[src/rtl/note_tone_pwm.sv]
// note_tone_pwm: note select, phase accumulator, attack/release envelope, PWM out.
// Build option: define NOTE_TONE_TRIANGLE_EN for a triangle wave (default square).
module note_tone_pwm #(
  parameter int PWM_BITS = 8,
  parameter int RAMP_DIV = 1024
) (
  input  logic       clk_in,
  input  logic       rst_n_in,
  input  logic       en_in,
  input  logic [6:0] notes_in,
  output logic       aud_pwm,
  output logic       aud_sd,
  output logic       playing_out,
  output logic [2:0] note_idx_out
);

  typedef enum logic [1:0] {
    S_IDLE,
    S_ATTACK,
    S_SUSTAIN,
    S_RELEASE
  } state_t;

  localparam int RW = (RAMP_DIV > 1) ? $clog2(RAMP_DIV) : 1;
  localparam logic [RW-1:0] RAMP_TC = RW'(RAMP_DIV - 1);
  localparam logic [PWM_BITS-1:0] PWM_TC = '1;

  state_t              state_q, state_d;
  logic [31:0]         phase_q, phase_d;
  logic [31:0]         inc_q, inc_d;
  logic [7:0]          amp_q, amp_d;
  logic [RW-1:0]       ramp_q, ramp_d;
  logic [PWM_BITS-1:0] pwm_cnt_q, pwm_cnt_d;
  logic [PWM_BITS-1:0] sample_q, sample_d;
  logic                aud_pwm_q, aud_pwm_d;
  logic                sd_q, sd_d;
  logic [2:0]          idx_q, idx_d;

  logic        req;
  logic        tick;
  logic [2:0]  sel_idx;
  logic [31:0] sel_inc;
  logic [7:0]  wave;

  assign req = en_in & (|notes_in);
  assign tick = (ramp_q == RAMP_TC) &&
                ((state_q == S_ATTACK) || (state_q == S_RELEASE));

  // Lowest set request bit wins.
  always_comb begin
    sel_idx = 3'd7;
    for (int i = 6; i >= 0; i--) begin
      if (notes_in[i]) sel_idx = 3'(i);
    end
  end

  // Phase increment ROM, inc = f * 2^32 / 100 MHz.
  always_comb begin
    case (sel_idx)
      3'd0:    sel_inc = 32'd11237;
      3'd1:    sel_inc = 32'd12613;
      3'd2:    sel_inc = 32'd14158;
      3'd3:    sel_inc = 32'd14999;
      3'd4:    sel_inc = 32'd16836;
      3'd5:    sel_inc = 32'd18898;
      3'd6:    sel_inc = 32'd21212;
      default: sel_inc = 32'd0;
    endcase
  end

`ifdef NOTE_TONE_TRIANGLE_EN
  logic [7:0]  tri_v;
  logic [15:0] prod;
  logic        unused_phase;

  assign unused_phase = ^phase_q[22:0];

  // Triangle folded from the phase top bits, scaled by the envelope.
  always_comb begin
    tri_v = phase_q[31] ? ~phase_q[30:23] : phase_q[30:23];
    prod  = 16'(tri_v) * 16'(amp_q);
    wave  = prod[15:8];
  end
`else
  logic unused_phase;

  assign unused_phase = ^phase_q[30:0];

  // Square wave: envelope level in the upper half cycle, silence otherwise.
  always_comb begin
    wave = phase_q[31] ? amp_q : 8'd0;
  end
`endif

  // Envelope FSM: next state, amplitude and note selection.
  always_comb begin
    state_d = state_q;
    amp_d   = amp_q;
    inc_d   = inc_q;
    idx_d   = idx_q;
    unique case (state_q)
      S_IDLE: begin
        if (req) begin
          state_d = S_ATTACK;
          inc_d   = sel_inc;
          idx_d   = sel_idx;
        end
      end
      S_ATTACK: begin
        if (!req) begin
          state_d = S_RELEASE;
        end else begin
          inc_d = sel_inc;
          idx_d = sel_idx;
          if (tick && (amp_q != 8'hFF)) amp_d = amp_q + 8'd1;
          if (amp_d == 8'hFF) state_d = S_SUSTAIN;
        end
      end
      S_SUSTAIN: begin
        amp_d = 8'hFF;
        if (!req) begin
          state_d = S_RELEASE;
        end else begin
          inc_d = sel_inc;
          idx_d = sel_idx;
        end
      end
      S_RELEASE: begin
        if (req) begin
          state_d = S_ATTACK;
          inc_d   = sel_inc;
          idx_d   = sel_idx;
        end else if (tick) begin
          if (amp_q <= 8'd1) begin
            amp_d   = 8'd0;
            state_d = S_IDLE;
            idx_d   = 3'd7;
          end else begin
            amp_d = amp_q - 8'd1;
          end
        end
      end
      default: state_d = S_IDLE;
    endcase
  end

  // Ramp divider, phase accumulator, PWM counter and output stage.
  always_comb begin
    ramp_d = '0;
    if ((state_d == state_q) &&
        ((state_q == S_ATTACK) || (state_q == S_RELEASE))) begin
      ramp_d = tick ? '0 : ramp_q + 1'b1;
    end
    if ((state_q == S_IDLE) || (state_d == S_IDLE)) begin
      phase_d = 32'd0;
    end else begin
      phase_d = phase_q + inc_q;
    end
    pwm_cnt_d = pwm_cnt_q + 1'b1;
    sample_d  = (pwm_cnt_q == PWM_TC) ? PWM_BITS'(wave) : sample_q;
    aud_pwm_d = pwm_cnt_q < sample_q;
    sd_d      = state_d != S_IDLE;
  end

  // State and datapath registers, synchronous active-low reset.
  always_ff @(posedge clk_in) begin
    if (!rst_n_in) begin
      state_q   <= S_IDLE;
      phase_q   <= '0;
      inc_q     <= '0;
      amp_q     <= '0;
      ramp_q    <= '0;
      pwm_cnt_q <= '0;
      sample_q  <= '0;
      aud_pwm_q <= 1'b0;
      sd_q      <= 1'b0;
      idx_q     <= 3'd7;
    end else begin
      state_q   <= state_d;
      phase_q   <= phase_d;
      inc_q     <= inc_d;
      amp_q     <= amp_d;
      ramp_q    <= ramp_d;
      pwm_cnt_q <= pwm_cnt_d;
      sample_q  <= sample_d;
      aud_pwm_q <= aud_pwm_d;
      sd_q      <= sd_d;
      idx_q     <= idx_d;
    end
  end

  assign aud_pwm      = aud_pwm_q;
  assign aud_sd       = sd_q;
  assign playing_out  = sd_q;
  assign note_idx_out = idx_q;

endmodule
[config.mk]
export PLATFORM = asap7
export DESIGN_NAME = note_tone_pwm
export DESIGN_NICKNAME = d
export VERILOG_FILES = /design/src/rtl/note_tone_pwm.sv
export SDC_FILE = /design/constraint.sdc
export NUM_CORES = 1
export LEC_CHECK = 0
export ABC_AREA = 1
export ABC_CLOCK_PERIOD_IN_PS = 600
export BUFFER_PORTS_ARGS = -buffer_cell BUFx2_ASAP7_75t_R
export CAP_MARGIN = 30
export CORE_ASPECT_RATIO = 1.4
export CORE_MARGIN = 2
export CORE_UTILIZATION = 40
export CORNER = TC
export CTS_CLUSTER_DIAMETER = 8
export DETAILED_ROUTE_END_ITERATION = 10
export PLACE_DENSITY_LB_ADDON = 0.3
export RECOVER_POWER = 100
export SYNTH_ARGS = -nofsm -noshare
export SYNTH_HDL_FRONTEND = slang
export SYNTH_SLANG_ARGS = --single-unit
export TNS_END_PERCENT = 50
[constraint.sdc]
# times in ps, capacitances in fF
create_clock -name clk_in -period 600 [get_ports clk_in]
set_input_delay 120 -clock clk_in [delete_from_list [all_inputs] [get_ports clk_in]]
set_output_delay 120 -clock clk_in [all_outputs]
set_load 1 [all_outputs]
[asap7_excerpts/config.mk]
# Some lines of asap7/config.mk
# The design's config.mk overrides what is set with ?=.
export DONT_USE_CELLS          = *x1p*_ASAP7* *xp*_ASAP7*
export DONT_USE_CELLS          += SDF* ICG*
export IO_PLACER_H             ?= M4
export IO_PLACER_V             ?= M5
export PLACE_DENSITY ?= 0.60
export MIN_ROUTING_LAYER       ?= M2
export MIN_CLK_ROUTING_LAYER   ?= M4
export MAX_ROUTING_LAYER       ?= M7
[asap7_excerpts/tech.lef]
# Some lines of asap7/lef/asap7_tech_1x_201209.lef
LAYER M1
  TYPE ROUTING ;
  DIRECTION VERTICAL ;
  PITCH 0.036 ;
  WIDTH 0.018 ;
END M1
LAYER M2
  TYPE ROUTING ;
  DIRECTION HORIZONTAL ;
  WIDTH 0.018 ;
  PITCH 0.045 0.036 ;
END M2
LAYER M3
  TYPE ROUTING ;
  DIRECTION VERTICAL ;
  PITCH 0.036 ;
  WIDTH 0.018 ;
END M3
LAYER M4
  TYPE ROUTING ;
  DIRECTION HORIZONTAL ;
  PITCH 0.048 ;
  WIDTH 0.024 ;
END M4
LAYER M5
  TYPE ROUTING ;
  DIRECTION VERTICAL ;
  PITCH 0.048 ;
  WIDTH 0.024 ;
END M5
LAYER M6
  TYPE ROUTING ;
  DIRECTION HORIZONTAL ;
  PITCH 0.064 ;
  WIDTH 0.032 ;
END M6
LAYER M7
  TYPE ROUTING ;
  DIRECTION VERTICAL ;
  PITCH 0.064 ;
  WIDTH 0.032 ;
  TYPE ROUTING ;
  DIRECTION VERTICAL ;
END M7
# Some lines of asap7/lef/asap7sc7p5t_28_R_1x_220121a.lef
SITE asap7sc7p5t
  CLASS CORE ;
  SIZE 0.054 BY 0.270 ;
END asap7sc7p5t
[asap7_excerpts/setRC.tcl]
# Some lines of asap7/setRC.tcl
# Resistance in kohm and capacitance in fF, per um of wire. Final timing uses extracted values instead.
set_layer_rc -layer M2 -resistance 4.62311E-02 -capacitance 1.84542E-01
set_layer_rc -layer M3 -resistance 3.63251E-02 -capacitance 1.53955E-01
set_layer_rc -layer M4 -resistance 2.03083E-02 -capacitance 1.89434E-01
set_layer_rc -layer M5 -resistance 1.93005E-02 -capacitance 1.71593E-01
set_layer_rc -layer M6 -resistance 1.18619E-02 -capacitance 1.76146E-01
set_layer_rc -layer M7 -resistance 1.25311E-02 -capacitance 1.47030E-01
set_wire_rc -signal -resistance 3.23151E-02 -capacitance 1.73323E-01
set_wire_rc -clock -resistance 5.13971E-02 -capacitance 1.44549E-01
[asap7_excerpts/cells.lib]
/* An excerpt, not the whole library; the values are those that the flow read. Cells: for some kinds
   of gate, the type with the most total area after synthesis (run 1). It also covers part of the
   worst setup path after synthesis (run 1). Some of that path's arcs have their delay table, in
   full. Where several tables fit an arc's edges, the slowest sets its delay; tables that set no
   delay on this path are left out. All files have the units and conditions of the first. Everything
   else is left out. */
/* asap7/lib/NLDM/asap7sc7p5t_AO_RVT_TT_nldm_211120.lib.gz */
library (asap7sc7p5t_AO_RVT_TT_nldm_211120) {
  delay_model : table_lookup;
  capacitive_load_unit (1,ff);
  leakage_power_unit : "1pW";
  time_unit : "1ps";
  voltage_unit : "1V";
  nom_temperature : 25;
  nom_voltage : 0.7;
  operating_conditions (PVT_0P7V_25C) {
    process : 1;
    temperature : 25;
    voltage : 0.7;
  }
  lu_table_template (delay_template_7x7_x1) {
    variable_1 : input_net_transition;
    variable_2 : total_output_net_capacitance;
  }
  cell (AO22x1_ASAP7_75t_R) {
    area : 0.13122;
    pin (Y) {
      direction : output;
      function : "(A1 * A2) + (B1 * B2)";
      timing () {
        related_pin : "B1";
        timing_sense : positive_unate;
        timing_type : combinational;
        when : "(!A1 * A2 * B2)";
        cell_rise (delay_template_7x7_x1) {
          index_1 ("5, 10, 20, 40, 80, 160, 320");
          index_2 ("0.72, 1.44, 2.88, 5.76, 11.52, 23.04, 46.08");
          values ( \
            "20.458, 24.0778, 30.3711, 42.0645, 64.8918, 110.328, 201.09", \
            "21.5785, 25.1825, 31.4919, 43.1819, 66.0168, 111.452, 202.229", \
            "23.7915, 27.3926, 33.689, 45.4041, 68.247, 113.693, 204.466", \
            "27.5009, 31.1866, 37.5823, 49.3288, 72.1956, 117.649, 208.424", \
            "33.0359, 36.8237, 43.3051, 55.1894, 78.2196, 123.649, 214.428", \
            "40.6418, 44.6709, 51.3329, 63.3124, 86.3023, 131.902, 222.786", \
            "50.302, 54.7584, 61.9321, 74.1442, 97.1618, 142.72, 233.739" \
          );
        }
      }
    }
    pin (A1) {
      direction : input;
      capacitance : 0.373286;
    }
    pin (A2) {
      direction : input;
      capacitance : 0.408576;
    }
    pin (B1) {
      direction : input;
      capacitance : 0.396932;
    }
    pin (B2) {
      direction : input;
      capacitance : 0.423442;
    }
  }
}
/* asap7/lib/NLDM/asap7sc7p5t_INVBUF_RVT_TT_nldm_220122.lib.gz */
library (asap7sc7p5t_INVBUF_RVT_TT_nldm_211120) {
  cell (INVx1_ASAP7_75t_R) {
    area : 0.04374;
    leakage_power () {
      value : 51.1588;
    }
    pin (Y) {
      direction : output;
      function : "!A";
    }
    pin (A) {
      direction : input;
      capacitance : 0.619928;
    }
  }
}
/* asap7/lib/NLDM/asap7sc7p5t_OA_RVT_TT_nldm_211120.lib.gz */
library (asap7sc7p5t_OA_RVT_TT_nldm_211120) {
  lu_table_template (delay_template_7x7_x1) {
    variable_1 : input_net_transition;
    variable_2 : total_output_net_capacitance;
  }
  cell (OAI21x1_ASAP7_75t_R) {
    area : 0.11664;
    pin (Y) {
      direction : output;
      function : "(!A1 * !A2) + (!B)";
      timing () {
        related_pin : "A1";
        timing_sense : negative_unate;
        timing_type : combinational;
        cell_fall (delay_template_7x7_x1) {
          index_1 ("5, 10, 20, 40, 80, 160, 320");
          index_2 ("0.72, 1.44, 2.88, 5.76, 11.52, 23.04, 46.08");
          values ( \
            "7.64595, 9.78613, 13.9435, 22.1568, 38.5133, 71.1851, 136.515", \
            "8.78214, 10.9496, 15.1471, 23.3949, 39.765, 72.4456, 137.773", \
            "10.4612, 12.9974, 17.48, 25.8351, 42.2298, 74.9463, 140.161", \
            "12.9795, 16.0822, 21.3603, 30.4874, 47.0291, 79.747, 144.937", \
            "16.2554, 20.3794, 27.0943, 38.0057, 56.4349, 89.3578, 154.443", \
            "20.0422, 25.7636, 34.7543, 49.0812, 71.4362, 107.899, 173.718", \
            "24.0582, 31.8729, 44.2144, 63.6931, 92.9993, 138.167, 212.049" \
          );
        }
      }
    }
    pin (A1) {
      direction : input;
      capacitance : 1.1124;
    }
    pin (A2) {
      direction : input;
      capacitance : 0.952497;
    }
    pin (B) {
      direction : input;
      capacitance : 1.25069;
    }
  }
}
/* asap7/lib/NLDM/asap7sc7p5t_SEQ_RVT_TT_nldm_220123.lib */
library (asap7sc7p5t_SEQ_RVT_TT_nldm_220123) {
  cell (DFFHQNx1_ASAP7_75t_R) {
    area : 0.2916;
    leakage_power () {
      value : 229.737;
    }
    pin (QN) {
      direction : output;
      function : "IQN";
    }
    pin (CLK) {
      direction : input;
      capacitance : 0.474736;
    }
    pin (D) {
      direction : input;
      capacitance : 0.558822;
    }
    ff (IQN,IQNN) {
      clocked_on : "CLK";
      next_state : "!D";
    }
  }
}
/* asap7/lib/NLDM/asap7sc7p5t_SIMPLE_RVT_TT_nldm_211120.lib.gz */
library (asap7sc7p5t_SIMPLE_RVT_TT_nldm_211120) {
  lu_table_template (delay_template_7x7_x1) {
    variable_1 : input_net_transition;
    variable_2 : total_output_net_capacitance;
  }
  cell (NAND2x1_ASAP7_75t_R) {
    area : 0.08748;
    leakage_power () {
      value : 91.2355;
    }
    pin (Y) {
      direction : output;
      function : "(!A) + (!B)";
    }
    pin (A) {
      direction : input;
      capacitance : 0.990183;
    }
    pin (B) {
      direction : input;
      capacitance : 0.990331;
    }
  }
  cell (NOR2x1_ASAP7_75t_R) {
    area : 0.08748;
    leakage_power () {
      value : 82.0628;
    }
    pin (Y) {
      direction : output;
      function : "(!A * !B)";
    }
    pin (A) {
      direction : input;
      capacitance : 1.00136;
    }
    pin (B) {
      direction : input;
      capacitance : 1.01718;
    }
  }
  cell (NOR3x1_ASAP7_75t_R) {
    area : 0.16038;
    pin (Y) {
      direction : output;
      function : "(!A * !B * !C)";
      timing () {
        related_pin : "A";
        timing_sense : negative_unate;
        timing_type : combinational;
        cell_fall (delay_template_7x7_x1) {
          index_1 ("5, 10, 20, 40, 80, 160, 320");
          index_2 ("0.72, 1.44, 2.88, 5.76, 11.52, 23.04, 46.08");
          values ( \
            "8.58032, 11.1564, 16.043, 25.5269, 44.2726, 81.6676, 156.349", \
            "10.2442, 12.7289, 17.6523, 27.2404, 45.995, 83.386, 158.09", \
            "13.0715, 16.1143, 21.1043, 30.5789, 49.514, 86.8554, 161.565", \
            "17.0193, 21.0426, 27.5127, 37.5618, 56.3144, 93.729, 168.52", \
            "22.5826, 27.9896, 36.6271, 50.0996, 70.816, 108.484, 182.961", \
            "30.4854, 37.734, 49.5325, 68.0397, 95.2895, 137.513, 212.026", \
            "41.9289, 51.8092, 67.1664, 92.5135, 130.158, 186.132, 269.703" \
          );
        }
      }
    }
    pin (A) {
      direction : input;
      capacitance : 1.31584;
    }
    pin (B) {
      direction : input;
      capacitance : 1.27821;
    }
    pin (C) {
      direction : input;
      capacitance : 1.2352;
    }
  }
  cell (XOR2x2_ASAP7_75t_R) {
    area : 0.16038;
    leakage_power () {
      value : 239.295;
    }
    pin (Y) {
      direction : output;
      function : "(A * !B) + (!A * B)";
    }
    pin (A) {
      direction : input;
      capacitance : 0.920837;
    }
    pin (B) {
      direction : input;
      capacitance : 0.972031;
    }
  }
}
---- The excerpt's cells in the synthesized netlist (run 1) ----
instances and area
  library cell      count  area (um^2)
  DFFHQNx1          88     25.661
  XOR2x2            40     6.415
  NOR2x1            64     5.599
  INVx1             84     3.674
  NAND2x1           41     3.587
  OAI21x1           21     2.449
  NOR3x1            15     2.406
  AO22x1            14     1.837
  other types (31)  260    29.495
  total             627    81.123

---- Worst setup path after synthesis (run 1), arc by arc ----
OpenSTA, ideal clock, no wires.
start of the path
  path kind ............................... input to register
  arrival at the input port ............... 120.0 ps
arcs
  library cell  timing arc  transitions  slew at the input (ps)  load capacitance (fF)  arc delay (ps)
  INVx1         A->Y        fall->rise   0.0                     1.52                   8.4
  AND4x1        B->Y        rise->rise   15.0                    3.73                   44.9
  AOI21x1       A2->Y       rise->fall   40.0                    2.30                   19.8
  INVx1         A->Y        fall->rise   24.1                    2.08                   19.1
  BUFx4f        A->Y        rise->rise   23.9                    8.26                   28.4
  AO22x1        B1->Y       rise->rise   22.3                    1.32                   27.2
  NOR3x1        A->Y        rise->fall   17.8                    1.87                   16.9
  OAI21x1       B->Y        fall->rise   24.0                    2.22                   15.2
  OAI21x1       A1->Y       rise->fall   30.1                    9.05                   37.6
  BUFx12f       A->Y        fall->fall   61.1                    20.44                  37.6
  NOR2x2        B->Y        fall->rise   19.4                    0.56                   10.1
end of the path
  data arrival time ....................... 385.2 ps
  required time ........................... 579.5 ps
  path slack .............................. 194.2 ps

==> results.py, run 1 <==
metrics = {
    "route": {
        "num_vias": 4834,
        "drtPass1Iterations": 3,
        "via_per_inst": 6.32,
        "drt_iter0_drc": 65,
        "route.detailed.drc": 0,
        "wirelength_um": 1270,
        "wl_per_cell_um": 1.66,
        "drtAntennaViolNets": 0,
    },
    "cts": {
        "cts_root_buffer": "BUFx4",
        "cts_sinks": 88,
        "clk_latency_ps": 66,
        "htreeDepth": 3,
        "cts_buffers": 9,
        "clkTransAtPathRegs_ps": 26,
        "cts_tree": "done",
        "cts_resized": 0,
        "postCtsHoldBufs": 0,
        "cts_setup_buffers": 0,
        "cts_buffer_depth": 2,
    },
    "setup_path": {
        "crit_type": "reg -> reg",
        "cp_slowest_cell": "DFFHQNx1",
        "cp.required_ps": 651,
        "critPathBufInv": 1,
        "path_max_fanout": 32,
        "worst_setup_path_start_kind": "flip-flop",
        "crit_family": "simple AND/OR/NAND/NOR gates",
        "end_kind": "flip-flop",
        "slowest_delay_ps": 73,
        "crit_chain": "NOR2x2 -> NAND2x1 -> NOR2x1 -> NAND2x2 -> NOR2x1 -> NAND2x1 -> OAI21x1 -> NAND3x1 -> NOR3x1 -> OAI21x1 -> OAI21x1 -> BUFx6f -> NOR2x1",
        "critPathArrivalTime_ps": 535,
    },
    "sta": {
        "rsz0062_at_grt": "no",
        "worstMarginPinSlew_ps": 142,
        "final_hold_viol_count": 0,
        "drv_slew": 0,
        "finalSetupViolations": 0,
        "finClkSkew_ps": 5.38,
        "worst_slew_margin_rel_pct": 55.7,
        "fmax_ghz": 2.07,
        "period_needed_ps": 484,
        "finalCritPeriodShare_pct": 80.7,
        "fin_setup_tns_ps": 0,
    },
    "floorplan": {
        "core-area_um2": 197,
        "row_count": 61,
        "ioPinCount": 16,
        "dieArea_um2": 334,
        "start_util_pct": 41.3,
        "dieHeight_um": 20.8,
        "die_width_um": 16.0,
    },
    "power": {
        "switching_share_pct": 32.1,
        "p_leak_nw": 70.0,
        "seq_power_share_pct": 49.4,
        "total_power_w": 0.000398,
        "intPower_w": 0.000270,
        "power_density_mw_per_mm2": 4720,
        "irDropWorstVdd_mv": 1.53,
        "pwr-share-clk_pct": 26.8,
        "p_switching_w": 0.000128,
        "p_comb_share_pct": 23.7,
    },
    "layout": {
        "fillers": 1026,
        "layout_commonest_cell": "DFFHQNx1",
        "final_cell_mix": "DFFHQNx1, NOR2x1, INVx1",
        "drive_above_1_share_pct": 27.2,
        "n_antenna_cell": 0,
        "nets": 649,
        "area_growth_pct": 3.94,
    },
    "placement": {
        "hpwl_um": 989,
        "gp_congestion": 0.518,
        "port_buffers": 15,
    },
    "synthesis": {
        "postSynthAreaPerCell_um2": 0.129,
        "seq_area_frac_synth_pct": 31.6,
        "async_flop_share_pct": 0,
        "yosys_most_used_dff": "DFFHQNx1",
        "synthCells": 627,
        "ys.warnings.count": 1,
        "netlist_top_cells_area": "DFFHQNx1, XOR2x2, NOR2x1",
        "syn_area_um2": 81.1,
        "syn_nets": 638,
        "synth.distinct_cells": 39,
        "ys_ff_latch": 88,
        "synth_top_area_share_pct": 31.6,
        "synth_largest_area_cell": "DFFHQNx1",
    },
    "global_routing": {
        "grt_max_degree": 33,
        "grt_use_total_pct": 4.76,
        "grt_pass1_vias": 4867,
        "grt_pass1_wl_um": 2140,
        "grt.overflow.total": 0,
    },
    "min_path": {
        "hp-class": "reg -> reg",
    },
    "outcome": {
        "outcome": "complete, no violations",
    },
    "flow_run": {
        "drv_cap": 0,
    },
}
[layer usage]
metal | vias to the layer above | wire length [um] | track usage (%)
M7 | - | 0 | 0
M5 | 0 | 44 | 1.94
M6 | 0 | 0 | 0
M4 | 35 | 41 | 0.836
M1 | 2043 | - | -
M2 | 2644 | 469 | 9.07
M3 | 112 | 716 | 11.0
[worst register-to-register path, stage by stage (launching register included)]
cell	delay [ps]
DFFHQNx1	73
NOR2x2	22
NAND2x1	28
NOR2x1	43
NAND2x2	27
NOR2x1	25
NAND2x1	46
OAI21x1	23
NAND3x1	42
NOR3x1	28
OAI21x1	25
OAI21x1	14
BUFx6f	39
NOR2x1	34
[kinds of logic (layout without fill, tap and decap cells)]
kind of cell,count (synthesis),after routing,share of synthesized area (%)
compound gates,132,132,18.3
xor+xnor,54,54,10.7
fa+ha+maj,2,2,0.413
buf+inv,106,122,7.28
flops,88,88,31.6
simple gates,245,245,31.7
[path summary, 6_finish.rpt]
check / startpoint / endpoint / slack [ps] / cells past startpoint
worst max-delay path: ramp_q[0]$_SDFF_PP0_ / phase_q[15]$_SDFF_PP0_ / 116 / 13
worst min-delay path: note_idx_out[2]$_SDFFE_PN1P_ / note_idx_out[2]$_SDFFE_PN1P_ / 66 / 2
worst max register to register: ramp_q[0]$_SDFF_PP0_ / phase_q[15]$_SDFF_PP0_ / 116 / 13
worst min register to register: note_idx_out[2]$_SDFFE_PN1P_ / note_idx_out[2]$_SDFFE_PN1P_ / 66 / 2
[registers in the layout, indices dropped and copies added (netlist names), 2 cells and up]
signal and flops:
amp_q 8, inc_q 15, note_idx_out 3, phase_q 32, pwm_cnt_q 8, ramp_q 10
sample_q 8, state_q 2
[through the flow]
| step | hold WS [ps] | cell area (um2) | util, % | worst slack, ps | cells |
|---|---|---|---|---|---|
| floorplan | 61.4 | 81.1 | - | 194 | 627 |
| CTS | 65.8 | 85.9 | 43.7 | 153 | 765 |
| detailed placement | 66.2 | 84.1 | 42.8 | 114 | 749 |
| finish | 66.0 | 84.3 | 42.9 | 116 | 765 |
| global placement | 65.6 | 84.1 | 42.8 | 121 | 749 |
| global route | 68.4 | 84.3 | 42.9 | 89.7 | 765 |
[cell type report]
cell class / instances / area [um2] / area share [%]
clock inverters: 3 / 0.277 / 0.329
multi-input cells: 433 / 48.0 / 57.0
clock buffers: 13 / 1.47 / 1.75
well taps: 122 / 3.56 / 4.22
repair buffers: 18 / 1.39 / 1.64
inverters: 88 / 3.94 / 4.67
flip-flops and latches: 88 / 25.7 / 30.4
[synthesized netlist by cell type (8+ instances only)]
master    number
AND2x2        25
AND3x1        33
AO21x1        33
AO22x1        14
AOI21x1       21
BUFx2         11
DFFHQNx1      88
INVx1         84
NAND2x1       41
NOR2x1        64
NOR2x2        34
NOR3x1        15
OA21x2        25
OAI21x1       21
OR2x2          8
OR3x1          9
XNOR2x2       14
XOR2x2        40
[power groups by stage]
stage | logic [W] | clock network, W | registers [W]
detailed placement | 0.0000983 | 0 | 0.000204
CTS | 0.0000987 | 0.000110 | 0.000197
floorplan | 0.0000973 | 0 | 0.000199
finish | 0.0000945 | 0.000107 | 0.000197
global route | 0.0000994 | 0.000115 | 0.000198
global placement | 0.0000975 | 0 | 0.000204
No activity file was read; power rests on OpenSTA's default activity.
==> run 2, diff against run 1 <==
--- a/config.mk
+++ b/config.mk
@@ -6,7 +6,7 @@
 export NUM_CORES = 1
 export LEC_CHECK = 0
 export ABC_AREA = 1
-export ABC_CLOCK_PERIOD_IN_PS = 600
+export ABC_CLOCK_PERIOD_IN_PS = 460
 export BUFFER_PORTS_ARGS = -buffer_cell BUFx2_ASAP7_75t_R
 export CAP_MARGIN = 30
 export CORE_ASPECT_RATIO = 1.4
==> constraint.sdc (replaced) <==
# times in ps, capacitances in fF
create_clock -name clk_in -period 460 [get_ports clk_in]
set_input_delay 92 -clock clk_in [delete_from_list [all_inputs] [get_ports clk_in]]
set_output_delay 92 -clock clk_in [all_outputs]
set_load 1 [all_outputs]
==> results.py, run 2 (synthesis gave the netlist of run 1 again) <==
metrics = {
    "global_routing": {
        "busiest_layer": "M3",
        "gr-usage-m3_pct": 11.3,
        "m4_usage_pct": 0.882,
        "grt_pass1_vias": 4915,
        "grt.overflow.total": 0,
        "grt_util_m2_pct": 9.05,
        "grt_pass1_wl_um": 2150,
        "grt_use_total_pct": 4.81,
        "grt_max_degree": 33,
    },
    "placement": {
        "gp_congestion": 0.506,
        "hpwl_um": 1020,
        "port_buffers": 15,
    },
    "sta": {
        "fin_setup_tns_ps": 0,
        "final_hold_viol_count": 0,
        "rsz0062_at_grt": "no",
        "finalCritPeriodShare_pct": 92.7,
        "finClkSkew_ps": 4.62,
        "fmax_ghz": 2.35,
        "worstMarginPinSlew_ps": 137,
        "finalSetupViolations": 0,
        "worst_slew_margin_rel_pct": 57.2,
        "drv_slew": 0,
        "period_needed_ps": 426,
    },
    "outcome": {
        "outcome": "complete, no violations",
    },
    "layout": {
        "n_antenna_cell": 0,
        "area_growth_pct": 4.60,
        "reg_top3": "phase_q: 32 flops, inc_q: 15 flops, ramp_q: 10 flops",
        "fillers": 1022,
        "final_cell_mix": "NOR2x1, DFFHQNx1, INVx1",
        "drive_above_1_share_pct": 27.3,
        "top_register": "phase_q",
        "layout_commonest_cell": "NOR2x1",
        "multi_input_area_um2": 47.9,
        "postLayoutCoreUtil_pct": 43.2,
        "regArea_um2": 25.7,
        "largest_register_ffs": 32,
        "nets": 655,
    },
    "cts": {
        "htreeDepth": 3,
        "clkTransAtPathRegs_ps": 25,
        "cts_sinks": 88,
        "postCtsHoldBufs": 0,
        "cts_buffer_depth": 2,
        "cts_root_buffer": "BUFx4",
        "cts_resized": 0,
        "clk_latency_ps": 65,
        "cts_setup_buffers": 0,
        "cts_tree": "done",
        "cts_buffers": 9,
    },
    "setup_path": {
        "end_kind": "flip-flop",
        "crit_type": "reg -> reg",
        "reg2reg_depth": 13,
        "r2r-end": "ramp_q[3]$_SDFF_PP0_",
        "reg2reg_from": "ramp_q[0]$_SDFF_PP0_",
        "worst_setup_path_start_kind": "flip-flop",
        "startpoint": "ramp_q[0]$_SDFF_PP0_",
        "critPathArrivalTime_ps": 487,
        "path_max_fanout": 10,
        "ff2ff_setup_slack_ps": 34,
        "critPathCapture": "ramp_q[3]$_SDFF_PP0_",
        "cp.required_ps": 520,
    },
    "route": {
        "route.detailed.drc": 0,
        "drtPass1Iterations": 3,
        "drt_iter0_drc": 45,
        "wirelength_um": 1290,
        "via_per_inst": 6.27,
        "drtAntennaViolNets": 0,
        "wl_per_cell_um": 1.68,
        "num_vias": 4832,
    },
    "floorplan": {
        "row_count": 61,
        "dieArea_um2": 334,
        "core-area_um2": 197,
        "ioPinCount": 16,
        "die_width_um": 16.0,
        "dieHeight_um": 20.8,
        "start_util_pct": 41.3,
    },
    "power": {
        "total_power_w": 0.000530,
        "intPower_w": 0.000366,
        "p_switching_w": 0.000164,
        "irDropWorstVdd_mv": 2.81,
        "power_density_mw_per_mm2": 6240,
        "pwr-share-clk_pct": 27.6,
        "switching_share_pct": 30.9,
        "seq_power_share_pct": 47.7,
        "p_comb_share_pct": 24.7,
        "p_leak_nw": 71.1,
    },
    "min_path": {
        "hp-class": "in -> reg",
    },
    "flow_run": {
        "drv_cap": 0,
    },
}
-- run 2: area by class of cell --
class	count	area share (%)
multi-input cells	433	56.4
flip-flops and latches	88	30.2
inverters	88	4.64
well taps	122	4.19
repair buffers	24	2.30
clock buffers	15	2.13
clock inverters	1	0.0859
-- run 2: critical path: stages (launching register included) --
cell	delay, ps
DFFHQNx1	73
NOR2x2	24
NAND2x2	24
NOR2x2	25
NAND2x1	31
NOR2x2	24
NAND2x2	27
OAI21x1	20
NOR2x1	18
NAND2x1	21
NOR2x1	17
AOI21x1	13
OAI21x1	69
NOR3x1	29
-- run 2: power groups by stage --
stage / Combinational, W / Clock [W] / Sequential (W)
2_1_floorplan: 0.000127 / 0 / 0.000260
3_3_place_gp: 0.000136 / 0 / 0.000262
3_5_place_dp: 0.000137 / 0 / 0.000262
4_1_cts: 0.000137 / 0.000150 / 0.000253
5_1_grt: 0.000137 / 0.000157 / 0.000253
6_report: 0.000131 / 0.000146 / 0.000253
-- run 2: worst min path at each step --
stage	from	end	slack, ps	cells after the start
finish	notes_in[0]	inc_q[5]$_SDFFE_PN0P_	61	3
global route	notes_in[0]	inc_q[5]$_SDFFE_PN0P_	58	3
CTS	notes_in[0]	inc_q[5]$_SDFFE_PN0P_	59	3
detailed placement	note_idx_out[1]$_SDFFE_PN1P_	note_idx_out[1]$_SDFFE_PN1P_	65	2
global placement	note_idx_out[0]$_SDFFE_PN1P_	note_idx_out[0]$_SDFFE_PN1P_	65	2
floorplan	inc_q[7]$_SDFFE_PN0P_	inc_q[7]$_SDFFE_PN0P_	61	1
-- run 2: per-stage QoR --
step / cell area [um2] / hold WS (ps) / std cells / setup slack [ps]
after floorplan: 81.1 / 61.4 / 627 / 63.6
after global placement: 84.7 / 65.4 / 755 / 36.4
after detailed placement: 84.7 / 65.0 / 755 / 31.2
after CTS: 86.6 / 59.3 / 771 / 29.7
after global routing: 84.9 / 58.4 / 771 / 18.1
final: 84.9 / 60.7 / 771 / 33.8
-- run 2: metal layers --
metal	wire length, um	part of all wire [%]
M7	0	0
M3	724	56
M6	0	0
M2	478	37
M4	43	3.3
M5	45	3.5
==> run 3, diff against run 2 <==
--- a/config.mk
+++ b/config.mk
@@ -5,7 +5,6 @@
 export SDC_FILE = /design/constraint.sdc
 export NUM_CORES = 1
 export LEC_CHECK = 0
-export ABC_AREA = 1
 export ABC_CLOCK_PERIOD_IN_PS = 460
 export BUFFER_PORTS_ARGS = -buffer_cell BUFx2_ASAP7_75t_R
 export CAP_MARGIN = 30
@@ -17,6 +16,7 @@
 export DETAILED_ROUTE_END_ITERATION = 10
 export PLACE_DENSITY_LB_ADDON = 0.3
 export RECOVER_POWER = 100
+export SLEW_MARGIN = 20
 export SYNTH_ARGS = -nofsm -noshare
 export SYNTH_HDL_FRONTEND = slang
 export SYNTH_SLANG_ARGS = --single-unit
==> results.py, run 3 <==
metrics = {
    "layout": {
        "top_register": "phase_q",
        "largest_register_ffs": 32,
        "nets": 578,
        "final_area_um2": 77.5,
        "area_growth_pct": 7.57,
        "fillers": 866,
        "layout_commonest_cell": "DFFHQNx1",
        "reg_top3": "phase_q: 32 flops, inc_q: 15 flops, ramp_q: 10 flops",
        "drive_above_1_share_pct": 42.5,
        "n_antenna_cell": 0,
        "final_cell_mix": "DFFHQNx1, INVx1, OR3x1",
    },
    "power": {
        "power_density_mw_per_mm2": 6580,
        "p_leak_nw": 70.8,
        "p_comb_share_pct": 20.7,
        "switching_share_pct": 27.2,
        "irDropWorstVdd_mv": 2.22,
        "total_power_w": 0.000510,
        "seq_power_share_pct": 49.0,
        "intPower_w": 0.000371,
        "p_switching_w": 0.000139,
        "pwr-share-clk_pct": 30.3,
    },
    "setup_path": {
        "r2r-end": "ramp_q[8]$_SDFF_PP0_",
        "cpMostUsedCell": "OR5x1",
        "critPathBufInv": 0,
        "path_max_fanout": 10,
        "end_kind": "flip-flop",
        "worst_setup_path_start_kind": "flip-flop",
        "crit_chain": "OR5x1 -> OR4x2 -> AND5x1 -> OR4x1 -> OR5x1 -> AO32x1 -> AND3x1 -> AND2x4",
        "reg2reg_depth": 8,
        "ff2ff_setup_slack_ps": 35,
        "critPathArrivalTime_ps": 487,
        "startpoint": "amp_q[4]$_SDFFE_PN0P_",
        "slowest_delay_ps": 58,
        "crit_type": "reg -> reg",
        "crit_family": "simple AND/OR/NAND/NOR gates",
        "cp_slowest_cell": "OR5x1",
        "reg2reg_from": "amp_q[4]$_SDFFE_PN0P_",
        "cp.required_ps": 522,
    },
    "global_routing": {
        "grt_pass1_wl_um": 2000,
        "grt_use_total_pct": 4.91,
        "grt_pass1_vias": 4490,
        "grt.overflow.total": 0,
        "grt_max_degree": 33,
    },
    "cts": {
        "htreeDepth": 3,
        "cts_resized": 0,
        "clkTransAtPathRegs_ps": 26,
        "cts_sinks": 88,
        "cts_buffers": 9,
        "cts_buffer_depth": 2,
        "clk_latency_ps": 66,
        "cts_tree": "done",
        "cts_setup_buffers": 0,
        "postCtsHoldBufs": 0,
        "cts_root_buffer": "BUFx4",
    },
    "route": {
        "m3_wirelength_um": 641,
        "wl_m2_um": 454,
        "drtAntennaViolNets": 0,
        "route.detailed.drc": 0,
        "drtPass1Iterations": 4,
        "via_per_inst": 6.74,
        "wirelength_um": 1190,
        "num_vias": 4635,
        "m4_length_um": 63,
        "drt_iter0_drc": 133,
        "wl_per_cell_um": 1.72,
    },
    "synthesis": {
        "syn_nets": 563,
        "syn_area_um2": 72.1,
        "synth_top_area_share_pct": 35.6,
        "ys_ff_latch": 88,
        "yosys_most_used_dff": "DFFHQNx1",
        "ys.warnings.count": 1,
        "seq_area_frac_synth_pct": 35.6,
        "synthTopCellsByCount": "DFFHQNx1, INVx1, OR3x1, AND2x2, OA21x2",
        "synth_most_common_cell": "DFFHQNx1",
        "synth_largest_area_cell": "DFFHQNx1",
        "synth.distinct_cells": 40,
        "postSynthAreaPerCell_um2": 0.131,
        "async_flop_share_pct": 0,
        "synthCells": 552,
        "netlist_top_cells_area": "DFFHQNx1, OA21x2, OR3x1",
    },
    "placement": {
        "gp_congestion": 0.542,
        "hpwl_um": 901,
        "detailed_place.area_um2": 75.8,
        "place_ws_ps": 43.0,
        "port_buffers": 15,
    },
    "min_path": {
        "hp-class": "in -> reg",
        "min_delay_worst_endpoint": "inc_q[13]$_SDFFE_PN0P_",
        "hold_depth": 3,
        "hold_start": "rst_n_in",
    },
    "outcome": {
        "outcome": "complete, no violations",
    },
    "sta": {
        "worstMarginPinSlew_ps": 123,
        "period_needed_ps": 425,
        "finClkSkew_ps": 5.30,
        "finalCritPeriodShare_pct": 92.3,
        "drv_slew": 0,
        "fin_setup_tns_ps": 0,
        "finalSetupViolations": 0,
        "fmax_ghz": 2.35,
        "worst_slew_margin_rel_pct": 61.7,
        "rsz0062_at_grt": "no",
        "final_hold_viol_count": 0,
        "worst_slack_ps": 35.3,
    },
    "floorplan": {
        "ioPinCount": 16,
        "start_util_pct": 40.8,
        "die_width_um": 15.3,
        "dieArea_um2": 305,
        "dieHeight_um": 19.9,
        "row_count": 58,
        "core-area_um2": 177,
    },
    "flow_run": {
        "drv_cap": 0,
    },
}
-- run 3: cell types whose count changed in the layout (fill, tap and decap cells not counted), moves of 20 or more --
| cell | before | now |
|---|---|---|
| NOR2x1 | 92 | 28 |
| INVx1 | 84 | 45 |
| OR3x1 | 9 | 39 |
| MAJx2 | 1 | 23 |
| OR2x2 | 8 | 28 |
| XOR2x2 | 40 | 20 |
-- run 3: routing by layer --
metal,part of all wire [%],global-route usage [%]
M7,0,0
M3,54,11.1
M6,0,0
M5,2.3,1.28
M2,38,9.77
M4,5.3,1.52
-- run 3: power by group through the flow --
stage / Combinational, W / Sequential (W) / Clock, W
floorplan: 0.0000941 / 0.000258 / 0
finish: 0.000106 / 0.000250 / 0.000155
global placement: 0.000105 / 0.000259 / 0
CTS: 0.000106 / 0.000250 / 0.000157
global route: 0.000111 / 0.000251 / 0.000164
detailed placement: 0.000106 / 0.000260 / 0
-- run 3: worst max-delay path by stage --
| stage | to | depth (start not counted) | slack (ps) |
|---|---|---|---|
| 6_report | ramp_q[8]$_SDFF_PP0_ | 8 | 35 |
| 4_1_cts | ramp_q[8]$_SDFF_PP0_ | 8 | 37 |
| 3_3_place_gp | ramp_q[1]$_SDFF_PP0_ | 8 | 46 |
| 2_1_floorplan | ramp_q[1]$_SDFF_PP0_ | 10 | 52 |
| 5_1_grt | ramp_q[9]$_SDFF_PP0_ | 9 | 22 |
| 3_5_place_dp | ramp_q[1]$_SDFF_PP0_ | 8 | 43 |
-- run 3: layout make-up --
class | count | area (um2) | share of cell area [%]
repair buffers | 30 | 2.33 | 3.01
flip-flops and latches | 88 | 25.7 | 33.1
inverters | 45 | 1.97 | 2.54
clock inverters | 3 | 0.219 | 0.282
multi-input cells | 393 | 42.2 | 54.4
well taps | 116 | 3.38 | 4.36
clock buffers | 13 | 1.79 | 2.31
-- run 3: worst min-delay path: stages --
cell and delay, ps:
BUFx2 16, INVx1 15, NOR2x1 14
-- run 3: cell families (layout without fill, tap and decap cells) --
kind of cell	after synthesis	in the layout	share of synthesized area, %
flip-flops	88	88	35.6
buffers and inverters	71	91	5.64
AND/OR/NAND/NOR	218	218	28.1
AO/OA/AOI/OAI	110	110	17.0
XOR/XNOR	41	41	9.12
adder cells (fa/ha/maj)	24	24	4.47
-- run 3: stage by stage --
stage	cells	hold WS, ps	utilization (%)
floorplan	552	63.3	-
global placement	672	65.7	42.9
detailed placement	672	65.5	42.9
CTS	688	55.8	44.0
global route	688	56.7	43.9
finish	688	57.0	43.9
